==> config.mk <==
export PLATFORM = asap7
export DESIGN_NAME = add64_arbiter
export DESIGN_NICKNAME = d
export VERILOG_FILES = /design/src/rtl/alu_pkg.sv /design/src/rtl/adder64_if.sv /design/src/rtl/adder64.sv /design/src/rtl/add64_arbiter.sv
export SDC_FILE = /design/constraint.sdc
export NUM_CORES = 1
export LEC_CHECK = 0
export ABC_AREA = 1
export BUFFER_PORTS_ARGS = -buffer_cell BUFx4_ASAP7_75t_R
export CAP_MARGIN = 10
export CORE_MARGIN = 1
export CORE_UTILIZATION = 38
export CORNER = TC
export CTS_CLUSTER_SIZE = 16
export DETAILED_ROUTE_END_ITERATION = 8
export GPL_ROUTABILITY_DRIVEN = 0
export PLACE_DENSITY = 0.65
export SYNTH_ARGS = -nofsm -noshare
export SYNTH_HDL_FRONTEND = slang
export SYNTH_SLANG_ARGS = --single-unit
==> constraint.sdc <==
# times in ps, capacitances in fF
create_clock -name clk -period 820 [get_ports clk]
set_input_delay 205 -clock clk [delete_from_list [all_inputs] [get_ports clk]]
set_output_delay 205 -clock clk [all_outputs]
set_load 5 [all_outputs]
==> src/rtl/alu_pkg.sv <==
// Shared adder-arbiter definitions: datapath width, arbiter FSM states, result payload.
// Pure declarations; no timing or backpressure behaviour of its own.
package alu_pkg;

    localparam int ADDER_W         = 64;
    localparam int DEFAULT_NUM_REQ = 4;

    typedef enum logic {
        ARB_IDLE   = 1'b0,
        ARB_LOCKED = 1'b1
    } arb_state_e;

    typedef struct packed {
        logic [ADDER_W-1:0] result;
        logic               carry_out;
        logic               last;
    } rsp_dat_t;

endpackage

==> src/rtl/adder64_if.sv <==
// Operand/result bundle between the arbiter and its single shared adder.
// Purely combinational connection; no latency and no flow control.
interface adder64_if;

    logic [alu_pkg::ADDER_W-1:0] a;
    logic [alu_pkg::ADDER_W-1:0] b;
    logic                        cin;
    logic [alu_pkg::ADDER_W-1:0] sum;
    logic                        cout;

    modport dut (input a, b, cin, output sum, cout);

endinterface

==> src/rtl/adder64.sv <==
// Combinational 64-bit adder with carry in/out: {cout, sum} = a + b + cin.
// Zero latency; no backpressure, the result follows the operands.
module adder64 (
    adder64_if.dut add_if
);
    import alu_pkg::*;

    assign {add_if.cout, add_if.sum} = (ADDER_W+1)'(add_if.a) + (ADDER_W+1)'(add_if.b)
                                     + (ADDER_W+1)'(add_if.cin);

endmodule

==> src/rtl/add64_arbiter.sv <==
// Round-robin arbiter sharing one 64-bit adder among NUM_REQ requesters, with chain locking; one-cycle registered result.
// Accepts a beat only when the result register is empty or draining that cycle; the holder of a chain lock blocks everyone else.
module add64_arbiter
    import alu_pkg::*;
#(
    parameter int NUM_REQ = DEFAULT_NUM_REQ,
    parameter int IDW     = $clog2(NUM_REQ)
) (
    input  logic                            clk,
    input  logic                            rst_n,
    input  logic [NUM_REQ-1:0]              req_valid,
    output logic [NUM_REQ-1:0]              req_ready,
    input  logic [NUM_REQ-1:0][ADDER_W-1:0] req_op1,
    input  logic [NUM_REQ-1:0][ADDER_W-1:0] req_op2,
    input  logic [NUM_REQ-1:0]              req_carry_in,
    input  logic [NUM_REQ-1:0]              req_chain,
    output logic                            rsp_valid,
    input  logic                            rsp_ready,
    output logic [IDW-1:0]                  rsp_id,
    output logic [ADDER_W-1:0]              rsp_result,
    output logic                            rsp_carry_out,
    output logic                            rsp_last,
    output logic                            busy
);

    arb_state_e     state_q, state_d;
    logic [IDW-1:0] lock_id_q, lock_id_d;
    logic [IDW-1:0] rr_ptr_q, rr_ptr_d;
    logic           carry_q, carry_d;
    logic           rsp_valid_q, rsp_valid_d;
    logic [IDW-1:0] rsp_id_q, rsp_id_d;
    rsp_dat_t       rsp_q, rsp_d;

    logic           gnt_vld;
    logic [IDW-1:0] gnt_id;
    logic [IDW:0]   cand;
    logic           out_free;
    logic           accept;

    adder64_if add_if ();
    adder64 u_adder64 (.add_if(add_if));

    // A locked chain owner is the only candidate; otherwise scan upward from rr_ptr with wrap.
    always_comb begin
        gnt_vld = 1'b0;
        gnt_id  = '0;
        cand    = '0;
        if (state_q == ARB_LOCKED) begin
            gnt_vld = req_valid[lock_id_q];
            gnt_id  = lock_id_q;
        end else begin
            for (int i = 0; i < NUM_REQ; i++) begin
                cand = {1'b0, rr_ptr_q} + (IDW+1)'(i);
                if (cand >= (IDW+1)'(NUM_REQ)) begin
                    cand = cand - (IDW+1)'(NUM_REQ);
                end
                if (!gnt_vld && req_valid[cand[IDW-1:0]]) begin
                    gnt_vld = 1'b1;
                    gnt_id  = cand[IDW-1:0];
                end
            end
        end
    end

    assign out_free = !rsp_valid_q || rsp_ready;
    assign accept   = rst_n && gnt_vld && out_free;

    always_comb begin
        req_ready = '0;
        if (accept) begin
            req_ready[gnt_id] = 1'b1;
        end
    end

    assign add_if.a   = req_op1[gnt_id];
    assign add_if.b   = req_op2[gnt_id];
    assign add_if.cin = (state_q == ARB_LOCKED) ? carry_q : req_carry_in[gnt_id];

    always_comb begin
        state_d     = state_q;
        lock_id_d   = lock_id_q;
        rr_ptr_d    = rr_ptr_q;
        carry_d     = carry_q;
        rsp_valid_d = rsp_valid_q;
        rsp_id_d    = rsp_id_q;
        rsp_d       = rsp_q;
        if (accept) begin
            rsp_valid_d      = 1'b1;
            rsp_id_d         = gnt_id;
            rsp_d.result     = add_if.sum;
            rsp_d.carry_out  = add_if.cout;
            rsp_d.last       = !req_chain[gnt_id];
            carry_d          = add_if.cout;
            if (req_chain[gnt_id]) begin
                state_d   = ARB_LOCKED;
                lock_id_d = gnt_id;
            end else begin
                state_d  = ARB_IDLE;
                // Fairness only advances once a whole operation (chain) completes.
                rr_ptr_d = (gnt_id == IDW'(NUM_REQ-1)) ? '0 : gnt_id + IDW'(1);
            end
        end else if (rsp_ready) begin
            rsp_valid_d = 1'b0;
        end
    end

    always_ff @(posedge clk) begin
        if (!rst_n) begin
            state_q     <= ARB_IDLE;
            lock_id_q   <= '0;
            rr_ptr_q    <= '0;
            carry_q     <= 1'b0;
            rsp_valid_q <= 1'b0;
            rsp_id_q    <= '0;
            rsp_q       <= '0;
        end else begin
            state_q     <= state_d;
            lock_id_q   <= lock_id_d;
            rr_ptr_q    <= rr_ptr_d;
            carry_q     <= carry_d;
            rsp_valid_q <= rsp_valid_d;
            rsp_id_q    <= rsp_id_d;
            rsp_q       <= rsp_d;
        end
    end

    assign rsp_valid     = rsp_valid_q;
    assign rsp_id        = rsp_id_q;
    assign rsp_result    = rsp_q.result;
    assign rsp_carry_out = rsp_q.carry_out;
    assign rsp_last      = rsp_q.last;
    assign busy          = (state_q == ARB_LOCKED) || rsp_valid_q;

endmodule

==> asap7_excerpts/config.mk <==
# Some lines of asap7/config.mk
# A value set with ?= is a default, which the design's own settings replace.
export DONT_USE_CELLS          = *x1p*_ASAP7* *xp*_ASAP7*
export DONT_USE_CELLS          += SDF* ICG*
export IO_PLACER_H             ?= M4
export IO_PLACER_V             ?= M5
export PLACE_DENSITY ?= 0.60
export MIN_ROUTING_LAYER       ?= M2
export MIN_CLK_ROUTING_LAYER   ?= M4
export MAX_ROUTING_LAYER       ?= M7
==> asap7_excerpts/tech.lef <==
# Some lines of asap7/lef/asap7_tech_1x_201209.lef
LAYER M2
  TYPE ROUTING ;
  DIRECTION HORIZONTAL ;
  WIDTH 0.018 ;
  PITCH 0.045 0.036 ;
END M2
LAYER M3
  TYPE ROUTING ;
  DIRECTION VERTICAL ;
  PITCH 0.036 ;
  WIDTH 0.018 ;
END M3
LAYER M4
  TYPE ROUTING ;
  DIRECTION HORIZONTAL ;
  PITCH 0.048 ;
  WIDTH 0.024 ;
END M4
LAYER M5
  TYPE ROUTING ;
  DIRECTION VERTICAL ;
  PITCH 0.048 ;
  WIDTH 0.024 ;
END M5
LAYER M6
  TYPE ROUTING ;
  DIRECTION HORIZONTAL ;
  PITCH 0.064 ;
  WIDTH 0.032 ;
END M6
LAYER M7
  TYPE ROUTING ;
  DIRECTION VERTICAL ;
  PITCH 0.064 ;
  WIDTH 0.032 ;
  TYPE ROUTING ;
  DIRECTION VERTICAL ;
END M7
# Some lines of asap7/lef/asap7sc7p5t_28_R_1x_220121a.lef
SITE asap7sc7p5t
  CLASS CORE ;
  SIZE 0.054 BY 0.270 ;
END asap7sc7p5t
==> asap7_excerpts/setRC.tcl <==
# Some lines of asap7/setRC.tcl
# kohm/um and fF/um, for estimates until the routed wires are extracted.
set_layer_rc -layer M2 -resistance 4.62311E-02 -capacitance 1.84542E-01
set_layer_rc -layer M3 -resistance 3.63251E-02 -capacitance 1.53955E-01
set_layer_rc -layer M4 -resistance 2.03083E-02 -capacitance 1.89434E-01
set_layer_rc -layer M5 -resistance 1.93005E-02 -capacitance 1.71593E-01
set_layer_rc -layer M6 -resistance 1.18619E-02 -capacitance 1.76146E-01
set_layer_rc -layer M7 -resistance 1.25311E-02 -capacitance 1.47030E-01
set_wire_rc -signal -resistance 3.23151E-02 -capacitance 1.73323E-01
set_wire_rc -clock -resistance 5.13971E-02 -capacitance 1.44549E-01
==> asap7_excerpts/cells.lib <==
/* An excerpt, not the whole library; the values are those that the flow read. It holds, for a
   selection of cell families, the type with the most total area after synthesis of run 1. Some
   cells of the worst setup path after synthesis of run 1 are included. Some of that path's arcs
   have their delay table, with only the index points near the path's slews and loads. Of an arc's
   conditions, only those that set its delay on the path are kept. All files have the units and
   conditions of the first. Other cells, attributes and tables are omitted. */
/* asap7/lib/NLDM/asap7sc7p5t_AO_RVT_TT_nldm_211120.lib.gz */
library (asap7sc7p5t_AO_RVT_TT_nldm_211120) {
  delay_model : table_lookup;
  capacitive_load_unit (1,ff);
  leakage_power_unit : "1pW";
  time_unit : "1ps";
  voltage_unit : "1V";
  nom_temperature : 25;
  nom_voltage : 0.7;
  operating_conditions (PVT_0P7V_25C) {
    process : 1;
    temperature : 25;
    voltage : 0.7;
  }
  lu_table_template (delay_template_7x7_x1) {
    variable_1 : input_net_transition;
    variable_2 : total_output_net_capacitance;
  }
  cell (AOI21x1_ASAP7_75t_R) {
    area : 0.11664;
    leakage_power () {
      value : 126.959;
    }
    pin (Y) {
      direction : output;
      function : "(!A1 * !B) + (!A2 * !B)";
      max_capacitance : 23.04;
      timing () {
        related_pin : "A2";
        timing_sense : negative_unate;
        timing_type : combinational;
        cell_fall (delay_template_7x7_x1) {
          index_1 ("5, 10, 20, 40");
          index_2 ("0.72, 1.44, 2.88");
          values ( \
            "7.811, 9.91174, 14.0489", \
            "9.02455, 11.1392, 15.2868", \
            "10.9649, 13.3614, 17.7008", \
            "13.8808, 16.7794, 21.8327" \
          );
        }
      }
    }
    pin (A1) {
      direction : input;
      capacitance : 1.11252;
      rise_capacitance : 1.09883;
      fall_capacitance : 1.11252;
    }
    pin (A2) {
      direction : input;
      capacitance : 0.963289;
      rise_capacitance : 0.963289;
      fall_capacitance : 0.962465;
    }
    pin (B) {
      direction : input;
      capacitance : 1.13437;
      rise_capacitance : 1.13437;
      fall_capacitance : 1.1324;
    }
  }
}
/* asap7/lib/NLDM/asap7sc7p5t_INVBUF_RVT_TT_nldm_220122.lib.gz */
library (asap7sc7p5t_INVBUF_RVT_TT_nldm_211120) {
  lu_table_template (delay_template_7x7_x1) {
    variable_1 : input_net_transition;
    variable_2 : total_output_net_capacitance;
  }
  cell (BUFx3_ASAP7_75t_R) {
    area : 0.08748;
    pin (Y) {
      direction : output;
      function : "A";
      max_capacitance : 92.16;
      timing () {
        related_pin : "A";
        timing_sense : positive_unate;
        timing_type : combinational;
        cell_fall (delay_template_7x7_x1) {
          index_1 ("20, 40, 80");
          index_2 ("11.52, 23.04");
          values ( \
            "34.4761, 47.1618", \
            "41.1153, 53.6814", \
            "50.3196, 63.009" \
          );
        }
      }
    }
    pin (A) {
      direction : input;
      capacitance : 0.62959;
      rise_capacitance : 0.62959;
      fall_capacitance : 0.629566;
    }
  }
  cell (INVx1_ASAP7_75t_R) {
    area : 0.04374;
    pin (Y) {
      direction : output;
      function : "!A";
      max_capacitance : 46.08;
      timing () {
        related_pin : "A";
        timing_sense : negative_unate;
        timing_type : combinational;
        cell_rise (delay_template_7x7_x1) {
          index_1 ("5, 10");
          index_2 ("1.44, 2.88");
          values ( \
            "9.84125, 15.5755", \
            "11.6159, 17.3129" \
          );
        }
      }
    }
    pin (A) {
      direction : input;
      capacitance : 0.619928;
      rise_capacitance : 0.619928;
      fall_capacitance : 0.619647;
    }
  }
}
/* asap7/lib/NLDM/asap7sc7p5t_OA_RVT_TT_nldm_211120.lib.gz */
library (asap7sc7p5t_OA_RVT_TT_nldm_211120) {
  lu_table_template (delay_template_7x7_x1) {
    variable_1 : input_net_transition;
    variable_2 : total_output_net_capacitance;
  }
  cell (OAI21x1_ASAP7_75t_R) {
    area : 0.11664;
    leakage_power () {
      value : 140.085;
    }
    pin (Y) {
      direction : output;
      function : "(!A1 * !A2) + (!B)";
      max_capacitance : 46.08;
      timing () {
        related_pin : "B";
        timing_sense : negative_unate;
        timing_type : combinational;
        when : "(!A1 * A2)";
        cell_rise (delay_template_7x7_x1) {
          index_1 ("20, 40, 80");
          index_2 ("0.72, 1.44");
          values ( \
            "10.0604, 12.2765", \
            "13.3827, 16.5399", \
            "17.9001, 22.2885" \
          );
        }
      }
    }
    pin (A1) {
      direction : input;
      capacitance : 1.1124;
      rise_capacitance : 1.1124;
      fall_capacitance : 1.09705;
    }
    pin (A2) {
      direction : input;
      capacitance : 0.952497;
      rise_capacitance : 0.952497;
      fall_capacitance : 0.952422;
    }
    pin (B) {
      direction : input;
      capacitance : 1.25069;
      rise_capacitance : 1.24855;
      fall_capacitance : 1.25069;
    }
  }
}
/* asap7/lib/NLDM/asap7sc7p5t_SIMPLE_RVT_TT_nldm_211120.lib.gz */
library (asap7sc7p5t_SIMPLE_RVT_TT_nldm_211120) {
  lu_table_template (delay_template_7x7_x1) {
    variable_1 : input_net_transition;
    variable_2 : total_output_net_capacitance;
  }
  cell (FAx1_ASAP7_75t_R) {
    area : 0.20412;
    pin (CON) {
      direction : output;
      function : "(!A * !B) + (!A * !CI) + (!B * !CI)";
      max_capacitance : 46.08;
      timing () {
        related_pin : "CI";
        timing_sense : negative_unate;
        timing_type : combinational;
        when : "(!A * B)";
        cell_rise (delay_template_7x7_x1) {
          index_1 ("10, 20, 40");
          index_2 ("0.72, 1.44, 2.88, 5.76");
          values ( \
            "20.0723, 25.8776, 37.3081, 60.1437", \
            "23.0903, 28.9828, 40.3977, 63.193", \
            "29.4827, 35.5839, 47.0042, 69.6555" \
          );
        }
      }
    }
    pin (SN) {
      direction : output;
      function : "(A * B * !CI) + (A * !B * CI) + (!A * B * CI) + (!A * !B * !CI)";
      max_capacitance : 46.08;
    }
    pin (A) {
      direction : input;
      capacitance : 1.82696;
      rise_capacitance : 1.82329;
      fall_capacitance : 1.82696;
    }
    pin (B) {
      direction : input;
      capacitance : 1.99671;
      rise_capacitance : 1.99586;
      fall_capacitance : 1.99671;
    }
    pin (CI) {
      direction : input;
      capacitance : 1.49446;
      rise_capacitance : 1.4923;
      fall_capacitance : 1.49446;
    }
  }
  cell (NAND2x1_ASAP7_75t_R) {
    area : 0.08748;
    leakage_power () {
      value : 91.2355;
    }
    pin (Y) {
      direction : output;
      function : "(!A) + (!B)";
      max_capacitance : 46.08;
    }
    pin (A) {
      direction : input;
      capacitance : 0.990183;
      rise_capacitance : 0.990183;
      fall_capacitance : 0.953971;
    }
    pin (B) {
      direction : input;
      capacitance : 0.990331;
      rise_capacitance : 0.988843;
      fall_capacitance : 0.990331;
    }
  }
  cell (NAND2x2_ASAP7_75t_R) {
    area : 0.1458;
    pin (Y) {
      direction : output;
      function : "(!A) + (!B)";
      max_capacitance : 92.16;
      timing () {
        related_pin : "B";
        timing_sense : negative_unate;
        timing_type : combinational;
        cell_fall (delay_template_7x7_x1) {
          index_1 ("10, 20");
          index_2 ("1.44, 2.88, 5.76, 11.52");
          values ( \
            "8.28015, 10.4692, 14.6821, 22.9604", \
            "10.3667, 13.2746, 17.8812, 26.0806" \
          );
        }
      }
    }
    pin (A) {
      direction : input;
      capacitance : 1.92205;
      rise_capacitance : 1.92205;
      fall_capacitance : 1.84754;
    }
    pin (B) {
      direction : input;
      capacitance : 2.03952;
      rise_capacitance : 2.03814;
      fall_capacitance : 2.03952;
    }
  }
  cell (NOR2x1_ASAP7_75t_R) {
    area : 0.08748;
    leakage_power () {
      value : 82.0628;
    }
    pin (Y) {
      direction : output;
      function : "(!A * !B)";
      max_capacitance : 46.08;
      timing () {
        related_pin : "B";
        timing_sense : negative_unate;
        timing_type : combinational;
        cell_fall (delay_template_7x7_x1) {
          index_1 ("20, 40");
          index_2 ("2.88, 5.76");
          values ( \
            "19.867, 29.299", \
            "26.2043, 36.3938" \
          );
        }
      }
    }
    pin (A) {
      direction : input;
      capacitance : 1.00136;
      rise_capacitance : 0.963743;
      fall_capacitance : 1.00136;
    }
    pin (B) {
      direction : input;
      capacitance : 1.01718;
      rise_capacitance : 1.01718;
      fall_capacitance : 1.01471;
    }
  }
}
# Use of the excerpt's cells after synthesis of run 1

Instances and area:

| cell                          | count | total area (µm²) |
|---|---|---|
| NAND2x1                       | 649   | 56.775 |
| AOI21x1                       | 343   | 40.008 |
| NOR2x1                        | 430   | 37.616 |
| OAI21x1                       | 307   | 35.808 |
| INVx1                         | 393   | 17.190 |
| BUFx3                         | 24    | 2.100 |
| NAND2x2                       | 11    | 1.604 |
| FAx1                          | 2     | 0.408 |
| types not in the excerpt (27) | 695   | 89.171 |
| total                         | 2854  | 280.680 |

# Slew, load and delay along the worst setup path after synthesis of run 1

OpenSTA, ideal clock, no wires.

Path kind: input -> register
Input arrival: 205.0 ps

Arc by arc:

| cell          | arc       | edge in and out | slew at the input (ps) | load (fF) | arc delay (ps) |
|---|---|---|---|---|---|
| INVx1         | A to Y    | fall to rise    | 0.0                    | 2.51      | 12.4 |
| OAI21x1       | A2 to Y   | rise to fall    | 24.0                   | 4.07      | 22.1 |
| NAND2x2       | B to Y    | fall to rise    | 31.5                   | 2.04      | 17.8 |
| NAND2x2       | B to Y    | rise to fall    | 18.9                   | 3.14      | 13.4 |
| NAND2x2       | B to Y    | fall to rise    | 15.7                   | 2.18      | 13.8 |
| INVx2         | A to Y    | rise to fall    | 19.7                   | 3.06      | 13.2 |
| AOI21x1       | A2 to Y   | fall to rise    | 14.5                   | 0.96      | 13.7 |
| AOI21x1       | A2 to Y   | rise to fall    | 17.2                   | 1.20      | 12.0 |
| BUFx6f        | A to Y    | fall to fall    | 14.3                   | 8.66      | 23.4 |
| BUFx4f        | A to Y    | fall to fall    | 14.6                   | 9.22      | 27.1 |
| BUFx3         | A to Y    | fall to fall    | 20.0                   | 11.67     | 34.7 |
| BUFx2         | A to Y    | fall to fall    | 30.4                   | 5.90      | 35.7 |
| (+4 left out) | n/a       | n/a             | n/a                    | n/a       | n/a |
| FAx1          | CI to CON | fall to rise    | 15.5                   | 2.84      | 38.7 |
| INVx1         | A to Y    | rise to fall    | 68.3                   | 3.70      | 34.4 |
| FAx1          | CI to CON | fall to rise    | 39.5                   | 3.73      | 53.6 |
| INVx1         | A to Y    | rise to fall    | 84.9                   | 2.20      | 29.3 |
| OAI21x1       | B to Y    | fall to rise    | 33.3                   | 0.95      | 13.2 |
| OAI21x1       | A2 to Y   | rise to fall    | 19.5                   | 1.88      | 14.7 |
| AOI21x1       | A2 to Y   | fall to rise    | 22.2                   | 1.86      | 19.3 |
| NOR2x1        | B to Y    | rise to fall    | 28.3                   | 2.92      | 22.6 |
| OAI21x1       | A2 to Y   | fall to rise    | 26.1                   | 1.95      | 20.6 |
| NAND2x1       | B to Y    | rise to fall    | 28.3                   | 1.88      | 16.3 |
| XOR2x2        | A to Y    | fall to rise    | 19.5                   | 0.55      | 34.6 |
| OA21x2        | A1 to Y   | rise to rise    | 8.9                    | 0.56      | 20.0 |

Arrival time: 865.2 ps
Required time: 801.8 ps
Slack: -63.3 ps

==> results of run 1 <==
-- metal layers --
metal | up-vias | track usage (%) | routed length, um
M4 | 391 | 6.34 | 1320
M5 | 8 | 4.81 | 581
M7 | - | 0 | 0
M3 | 1705 | 25.5 | 4380
M2 | 14000 | 31.3 | 3660
M6 | 0 | 0 | 2
M1 | 10700 | - | -
-- registers in the layout, indices dropped and copies added (netlist names) --
name and count:
state_q 1, lock_id_q 2, rsp_last 1, rsp_carry_out 1
rsp_valid 1, rsp_result 64, rsp_id 2, rr_ptr_q 2
-- critical path, cell delays in order --
cell	delay (ps)
BUFx4	28
NAND2x2	13
OAI21x1	23
NAND2x2	22
NAND2x2	14
NAND2x2	16
INVx2	10
AOI21x1	14
AOI21x1	40
BUFx6f	40
INVx8	21
BUFx6f	40
OAI21x1	32
NAND2x1	36
XNOR2x2	37
NOR2x1	23
NAND2x2	26
NOR2x1	18
AOI21x1	24
OAI21x1	29
BUFx3	29
AOI21x1	12
AOI21x1	12
AOI21x1	14
-- cells in the final DEF, fill, tap and decap left out, drive strengths merged --
master  instances
BUF          1024
NAND2         660
NOR2          437
INV           404
AOI21         343
OAI21         307
AND2          132
AO21          124
XOR2           84
DFFHQN         74
OA21           70
XNOR2          54
AND3            8
OR2             8
AO22            7
NOR3            5
OR3             4
AO221           3
NAND3           3
OA211           3
FA              2
OAI22           1
AOI22           1
AOI211          1
-- worst max-delay path by stage --
stage / endpoint / cells after the start / start
floorplan: rsp_result[30] / 28 / req_valid[1]
CTS: rsp_result[62] / 29 / req_valid[1]
detailed placement: rsp_result[62] / 29 / req_valid[1]
finish: rsp_result[39] / 24 / req_valid[1]
global placement: rsp_result[62] / 29 / req_valid[1]
global route: rsp_result[56] / 26 / req_valid[1]
-- per-stage QoR --
| step | setup TNS (ps) | setup slack, ps | util (%) | instance area (um2) | hold slack (ps) |
|---|---|---|---|---|---|
| 2_1_floorplan | -105 | -26.2 | - | 282 | 51.4 |
| 3_5_place_dp | -1.69 | -1.69 | 51.6 | 378 | 54.5 |
| 4_1_cts | 0 | 62.3 | 52.0 | 381 | 54.6 |
| 5_1_grt | 0 | 34.3 | 52.0 | 381 | 57.0 |
| 3_3_place_gp | 0 | 7.61 | 51.6 | 378 | 53.5 |
| 6_report | 0 | 54.4 | 52.0 | 381 | 53.9 |
-- cell families (layout without fill, tap and decap cells) --
| logic type | after synthesis | in the layout | share of synthesized area (%) |
|---|---|---|---|
| compound gates | 860 | 860 | 34.2 |
| xor+xnor | 138 | 138 | 7.91 |
| fa+ha+maj | 2 | 2 | 0.145 |
| buf+inv | 523 | 1428 | 10.3 |
| flops | 74 | 74 | 7.69 |
| simple gates | 1257 | 1257 | 39.8 |
-- area by class of cell --
cell class | count | area share, %
Multi-Input combinational cell | 2257 | 60.5
Clock buffer | 14 | 0.674
Timing Repair Buffer | 1010 | 26.5
Tap cell | 251 | 1.92
Clock inverter | 2 | 0.0383
Sequential cell | 74 | 5.67
Inverter | 402 | 4.71
==> flow_metrics.py, run 1 <==
metrics = {
    "status": {
        "status": "completed",
    },
    "logic_synthesis": {
        "yosysUniqueCellTypes": 35,
        "yosysMostFrequentCell": "NAND2x1",
        "synth_area_per_cell_um2": 0.0983,
        "synth_cells": 2854,
        "ys.flop_type": "DFFHQNx1",
        "syn_area_um2": 281,
        "synth_warnings": 1,
        "synth.largest_area_cell": "NAND2x1",
        "synthTopCellsByCount": "NAND2x1, NOR2x1, INVx1",
        "synth.top_cells.by_area": "NAND2x1, AOI21x1, NOR2x1",
        "synth-seq-area-share_pct": 7.69,
        "synth_seq_cells": 74,
        "synth_top_area_share_pct": 20.2,
        "syn_nets": 3383,
        "synthArstFlopShare_pct": 0,
    },
    "final_layout": {
        "stdcell_count": 4010,
        "multiInputGateArea_um2": 230,
        "fillers": 4374,
        "drive_above_1_share_pct": 37.4,
        "nets": 4283,
        "area_delta_synth_final_pct": 35.6,
        "ff_latch_area_um2": 21.6,
        "antennaDiodeCount": 0,
    },
    "clock_tree": {
        "clock_sinks": 74,
        "clk_pin_slew_worst_paths_ps": 16,
        "post-cts-setup-buffers": 0,
        "clock_latency_ps": 56,
        "tritoncts": "done",
        "clk_path_buf_depth": 2,
        "cts_resized": 0,
        "cts_buffers": 9,
        "hold_buffers": 0,
        "root_buffer": "BUFx8",
        "cts_htree_levels": 3,
    },
    "timing": {
        "max_clock_freq_mhz": 1310,
        "tightest_slew_ps": 149,
        "rsz0062_at_grt": "no",
        "hold_viol": 0,
        "post-route-min-period_ps": 766,
        "slew_violations": 0,
        "finClkSkew_ps": 3.46,
        "period_share_pct": 93.4,
        "setup_violations": 0,
        "relSlewSlack_pct": 53.3,
    },
    "route": {
        "drt_wl_total_mm": 9.94,
        "via_per_inst": 6.69,
        "ant_nets": 0,
        "dr.first_iter.drc_count": 299,
        "route.detailed.wl_per_inst_um": 2.48,
        "drt-pass1-iter-count": 4,
        "drc_errors": 0,
        "vias": 26800,
    },
    "floorplan": {
        "fp-row-count": 100,
        "dieArea_um2": 851,
        "core_um2": 732,
        "dieWidth_um": 29.2,
        "io_pins": 601,
        "initial_core_util_pct": 38.3,
        "die_y_um": 29.2,
    },
    "setup_path": {
        "start_kind": "input pin",
        "rr_worst_depth": 24,
        "r2r_start": "rr_ptr_q[0]",
        "crit_fanout": 30,
        "cp.arrival_ps": 809,
        "required_ps": 863,
        "timing.rr.end": "rsp_result[39]",
        "critPathKind": "input pin to flop",
        "worst_setup_path_end_kind": "flop",
        "worst-r2r-setup-slack_ps": 113,
    },
    "placement": {
        "hpwl_mm": 9.13,
        "portBuffers": 600,
        "dp_cells": 3994,
    },
    "min_path": {
        "hp-class": "flop to flop",
        "whs_endpoint": "rsp_result[1]",
        "min_delay_path_depth": 1,
        "min_from": "rsp_result[1]",
    },
    "grt": {
        "grt_pass1_wl_mm": 14.4,
        "globalRouteOverflowTotal": 0,
        "grt_usage_pct": 13.8,
        "grt_start_max_net_pins": 45,
        "grt_pass1_vias": 24600,
    },
    "job": {
        "cap_violations": 0,
    },
}
Power of run 1 is not shown: default switching activity piles up to over one toggle a cycle in this logic, so the estimate is an artifact.
==> inputs of run 2 (changes only) <==
BUFFER_PORTS_ARGS = default   (was -buffer_cell BUFx4_ASAP7_75t_R)
DONT_BUFFER_PORTS = 1   (was default)
MAX_ROUTING_LAYER = M5   (was default)
PLACE_DENSITY = 0.58   (was 0.65)
==> run 2 against run 1 <==
  * Sequential share of layout area grew 1.6 points
  * Critical path depth shrank 1
  * Global-route usage grew 2.6 points
  * Largest cell class unchanged
==> flow_metrics.py, run 2 (synthesis results as in run 1) <==
metrics = {
    "setup_path": {
        "crit_path_top_delay_cell": "XNOR2x2",
        "slowest_delay_ps": 50,
        "crit_fanout": 46,
        "timing.rr.end": "rsp_result[54]",
        "critPathKind": "input pin to flop",
        "crit_top_cell": "AOI21x1",
        "start_kind": "input pin",
        "rr_worst_depth": 22,
        "cp.arrival_ps": 832,
        "required_ps": 863,
        "worstPathCellList": "NAND2x2 -> OAI21x1 -> NAND2x2 -> NAND2x2 -> NAND2x2 -> INVx2 -> AOI21x1 -> AOI21x1 -> BUFx10 -> INVx8 -> BUFx24 -> AOI21x1 -> NOR2x1 -> XNOR2x2 -> NAND2x1 -> NOR2x1 -> NAND2x1 -> NOR2x1 -> NAND2x1 -> AOI21x1 -> NOR2x1 -> AOI21x1 -> AOI21x1",
        "r2r_start": "rr_ptr_q[0]",
        "worst-r2r-setup-slack_ps": 52,
        "worst_setup_path_end_kind": "flop",
    },
    "job": {
        "cap_violations": 0,
    },
    "clock_tree": {
        "cts_buffers": 9,
        "root_buffer": "BUFx8",
        "cts_htree_levels": 3,
        "tritoncts": "done",
        "cts_resized": 0,
        "clock_sinks": 74,
        "hold_buffers": 0,
        "clk_path_buf_depth": 2,
        "clk_pin_slew_worst_paths_ps": 17,
        "post-cts-setup-buffers": 0,
        "clock_latency_ps": 57,
    },
    "floorplan": {
        "fp-row-count": 100,
        "core_um2": 732,
        "die_y_um": 29.2,
        "dieWidth_um": 29.2,
        "initial_core_util_pct": 38.3,
        "io_pins": 601,
        "dieArea_um2": 851,
    },
    "status": {
        "status": "completed",
    },
    "final_layout": {
        "stdcell_count": 3159,
        "utilization_pct": 40.4,
        "drive_above_1_share_pct": 19.1,
        "layout_commonest_cell": "NAND2x1",
        "final_area_um2": 296,
        "nets": 3433,
        "antennaDiodeCount": 0,
        "area_delta_synth_final_pct": 5.32,
        "layout_common_cells": "NAND2x1, NOR2x1, INVx1",
        "fillers": 4168,
        "largest_reg_flops": 64,
    },
    "placement": {
        "hpwl_mm": 8.26,
        "portBuffers": 0,
        "dp_cells": 3144,
        "placed_area_um2": 293,
    },
    "timing": {
        "slew_violations": 0,
        "max_clock_freq_mhz": 1270,
        "setup_violations": 0,
        "tightest_slew_ps": 165,
        "period_share_pct": 96.3,
        "post-route-min-period_ps": 789,
        "rsz0062_at_grt": "no",
        "hold_viol": 0,
        "relSlewSlack_pct": 48.4,
        "finClkSkew_ps": 2.92,
    },
    "route": {
        "ant_nets": 0,
        "via_per_inst": 7.31,
        "drt_wl_total_mm": 9.16,
        "route.detailed.wl_per_inst_um": 2.90,
        "drt-pass1-iter-count": 4,
        "dr.first_iter.drc_count": 345,
        "drc_errors": 0,
        "vias": 23100,
    },
    "grt": {
        "grt_pass1_vias": 20800,
        "grt_start_max_net_pins": 66,
        "grt_pass1_wl_mm": 13.0,
        "grt_usage_pct": 16.4,
        "globalRouteOverflowTotal": 0,
    },
    "min_path": {
        "hp-class": "flop to flop",
        "whs_endpoint": "rsp_result[0]",
        "min_delay_path_depth": 1,
        "min_from": "rsp_result[0]",
    },
}
[run 2: changes by cell type in the layout (fill, tap and decap cells not counted), sizes merged]
cell,change
BUF,-853
INV,+2
[run 2: worst max-delay path, delay by kind of cell]
| family | cells | cell delay, ps |
|---|---|---|
| buf+inv | 4 | 133 |
| xor+xnor | 1 | 50 |
| compound gates | 7 | 132 |
| simple gates | 11 | 239 |
[run 2: final cells by class]
class,instances,area [um2],share of cell area (%)
multi-input combinational,2257,230,77.9
sequential,74,21.6,7.30
clock buffer,11,1.98,0.671
inverter,402,17.9,6.07
clock inverter,4,0.292,0.0986
timing repair buffer,160,16.1,5.45
tap,251,7.32,2.48
[run 2: metrics by stage]
| step | setup TNS, ps | hold slack [ps] | setup WS, ps |
|---|---|---|---|
| finish | 0 | 53.1 | 30.7 |
| global placement | 0 | 53.7 | 1.29 |
| CTS | 0 | 53.5 | 64.4 |
| floorplan | -105 | 51.4 | -26.2 |
| global route | 0 | 54.7 | 19.9 |
| detailed placement | -0.153 | 53.4 | -0.153 |
[run 2: per-layer routing]
metal	track usage [%]	wire length (um)
M6	-	0
M3	23.3	3980
M2	28.6	3480
M5	4.26	526
M7	-	0
M4	5.89	1180
[run 2: worst max path at each step]
stage | startpoint | slack, ps | end | depth (start not counted)
after global placement | req_valid[1] | 1 | rsp_result[48] | 25
final | req_valid[1] | 31 | rsp_result[54] | 23
after global routing | req_valid[1] | 20 | rsp_result[16] | 24
after CTS | req_valid[3] | 64 | rsp_result[35] | 21
after floorplan | req_valid[1] | -26 | rsp_result[30] | 28
after detailed placement | req_valid[1] | -0.2 | rsp_result[28] | 24
Power of run 2 is left out for the same reason.
==> inputs of run 3 (changes only) <==
PLACE_DENSITY = 0.56   (was 0.58)
clock period = 970 ps   (was 820 ps; I/O delays follow)
==> run 3 against run 2 <==
  * Sequential cell count unchanged
  * Final cell count fell by 3.6%
  * Critical endpoint is now rsp_result[52]
  * Via count grew 0.79%
  * The flow now finishes with violations (max-slew violations)
==> flow_metrics.py, run 3 (synthesis results as in run 1) <==
metrics = {
    "status": {
        "status": "complete, but fails checks",
        "violations": "max-slew violations",
    },
    "final_layout": {
        "multiInputGateArea_um2": 230,
        "ff_latch_area_um2": 21.6,
        "final_area_um2": 285,
        "layout_commonest_cell": "NAND2x1",
        "area_delta_synth_final_pct": 1.52,
        "largest_reg_flops": 64,
        "nets": 3319,
        "fillers": 3797,
        "layout_common_cells": "NAND2x1, NOR2x1, INVx1",
        "drive_above_1_share_pct": 15.6,
        "antennaDiodeCount": 0,
    },
    "clock_tree": {
        "post-cts-setup-buffers": 0,
        "clock_sinks": 74,
        "tritoncts": "done",
        "cts_resized": 0,
        "clk_path_buf_depth": 2,
        "root_buffer": "BUFx8",
        "cts_htree_levels": 3,
        "clock_latency_ps": 57,
        "cts_buffers": 9,
        "hold_buffers": 0,
        "clk_pin_slew_worst_paths_ps": 17,
    },
    "floorplan": {
        "dieWidth_um": 29.2,
        "dieArea_um2": 851,
        "fp-row-count": 100,
        "initial_core_util_pct": 38.3,
        "core_um2": 732,
        "io_pins": 601,
        "die_y_um": 29.2,
    },
    "setup_path": {
        "crit_top_cell": "NAND2x1",
        "critPathKind": "input pin to flop",
        "slowest_delay_ps": 52,
        "start_kind": "input pin",
        "worst-path-buf-inv": 4,
        "required_ps": 1013,
        "cp.arrival_ps": 951,
        "crit_family": "simple AND/OR/NAND/NOR gates",
        "worstPathCellList": "NAND2x1 -> OAI21x1 -> NAND2x2 -> NAND2x2 -> NAND2x2 -> INVx2 -> NOR2x1 -> OAI21x1 -> BUFx3 -> BUFx3 -> BUFx10 -> NAND2x1 -> AOI21x1 -> NOR2x1 -> XOR2x2 -> NAND2x1 -> NOR2x1 -> NAND2x1 -> NOR3x1 -> NAND2x1 -> AOI21x1 -> NOR2x1 -> AOI21x1 -> AOI21x1",
        "worst_setup_path_end_kind": "flop",
        "crit_fanout": 90,
        "crit_path_top_delay_cell": "NAND2x1",
    },
    "timing": {
        "post-route-min-period_ps": 908,
        "hold_viol": 0,
        "relSlewSlack_pct": -13.5,
        "rsz0062_at_grt": "no",
        "fin_tns_setup_ps": 0,
        "finClkSkew_ps": 3.17,
        "slew_violations": 35,
        "max_clock_freq_mhz": 1100,
        "setup_violations": 0,
        "tightest_slew_ps": 363,
        "period_share_pct": 93.6,
    },
    "route": {
        "m3_wirelength_mm": 4.15,
        "drc_errors": 0,
        "ant_nets": 0,
        "route.m4.wl_mm": 1.28,
        "route.detailed.wl_per_inst_um": 3.12,
        "via_per_inst": 7.65,
        "drt-pass1-iter-count": 4,
        "dr.first_iter.drc_count": 219,
        "drt_wl_total_mm": 9.51,
        "wl_m2_mm": 3.61,
        "vias": 23300,
    },
    "min_path": {
        "hp-class": "flop to flop",
    },
    "placement": {
        "portBuffers": 0,
        "placed_area_um2": 282,
        "hpwl_mm": 8.46,
    },
    "grt": {
        "grt_pass1_wl_mm": 13.4,
        "grt_start_max_net_pins": 91,
        "grt_usage_pct": 17.0,
        "grt_pass1_vias": 21400,
        "globalRouteOverflowTotal": 0,
    },
    "job": {
        "cap_violations": 0,
    },
}
[run 3: per-layer routing]
metal	GRT usage [%]	part of all wire, %	up-vias
M6	-	0	0
M1	-	-	8802
M2	29.9	38	12400
M3	24.1	44	1714
M7	-	0	-
M5	3.87	5.0	0
M4	6.40	13	341
[run 3: through the flow]
stage / hold slack (ps) / cells / worst slack, ps / util, %
2_1_floorplan: 51.4 / 2854 / 49.2 / -
3_3_place_gp: 52.8 / 3030 / 46.0 / 38.5
3_5_place_dp: 53.6 / 3030 / 42.1 / 38.5
4_1_cts: 53.7 / 3045 / 109 / 38.9
5_1_grt: 54.6 / 3045 / 59.2 / 38.9
6_report: 53.4 / 3045 / 61.8 / 38.9
[run 3: layout make-up]
cell class / instances / share of cell area [%]
sequential: 74 / 7.57
timing repair buffer: 46 / 1.78
inverter: 402 / 6.27
multi-input combinational: 2257 / 80.8
tap: 251 / 2.57
clock inverter: 3 / 0.102
clock buffer: 12 / 0.931
[run 3: final timing paths]
path | slack (ps) | start | cells past startpoint | end
setup reg to reg | 75 | rr_ptr_q[0] | 24 | rsp_result[52]
hold reg to reg | 53 | rsp_result[0] | 1 | rsp_result[0]
hold / removal | 53 | rsp_result[0] | 1 | rsp_result[0]
setup / recovery | 62 | req_valid[1] | 24 | rsp_result[52]
[run 3: worst register-to-register path: cells and delay by family (launching register included)]
family | cells | stage delay (ps)
xor+xnor | 1 | 43
flops | 1 | 118
buf+inv | 5 | 203
simple gates | 12 | 398
compound gates | 6 | 119
Power of run 3 is left out for the same reason.
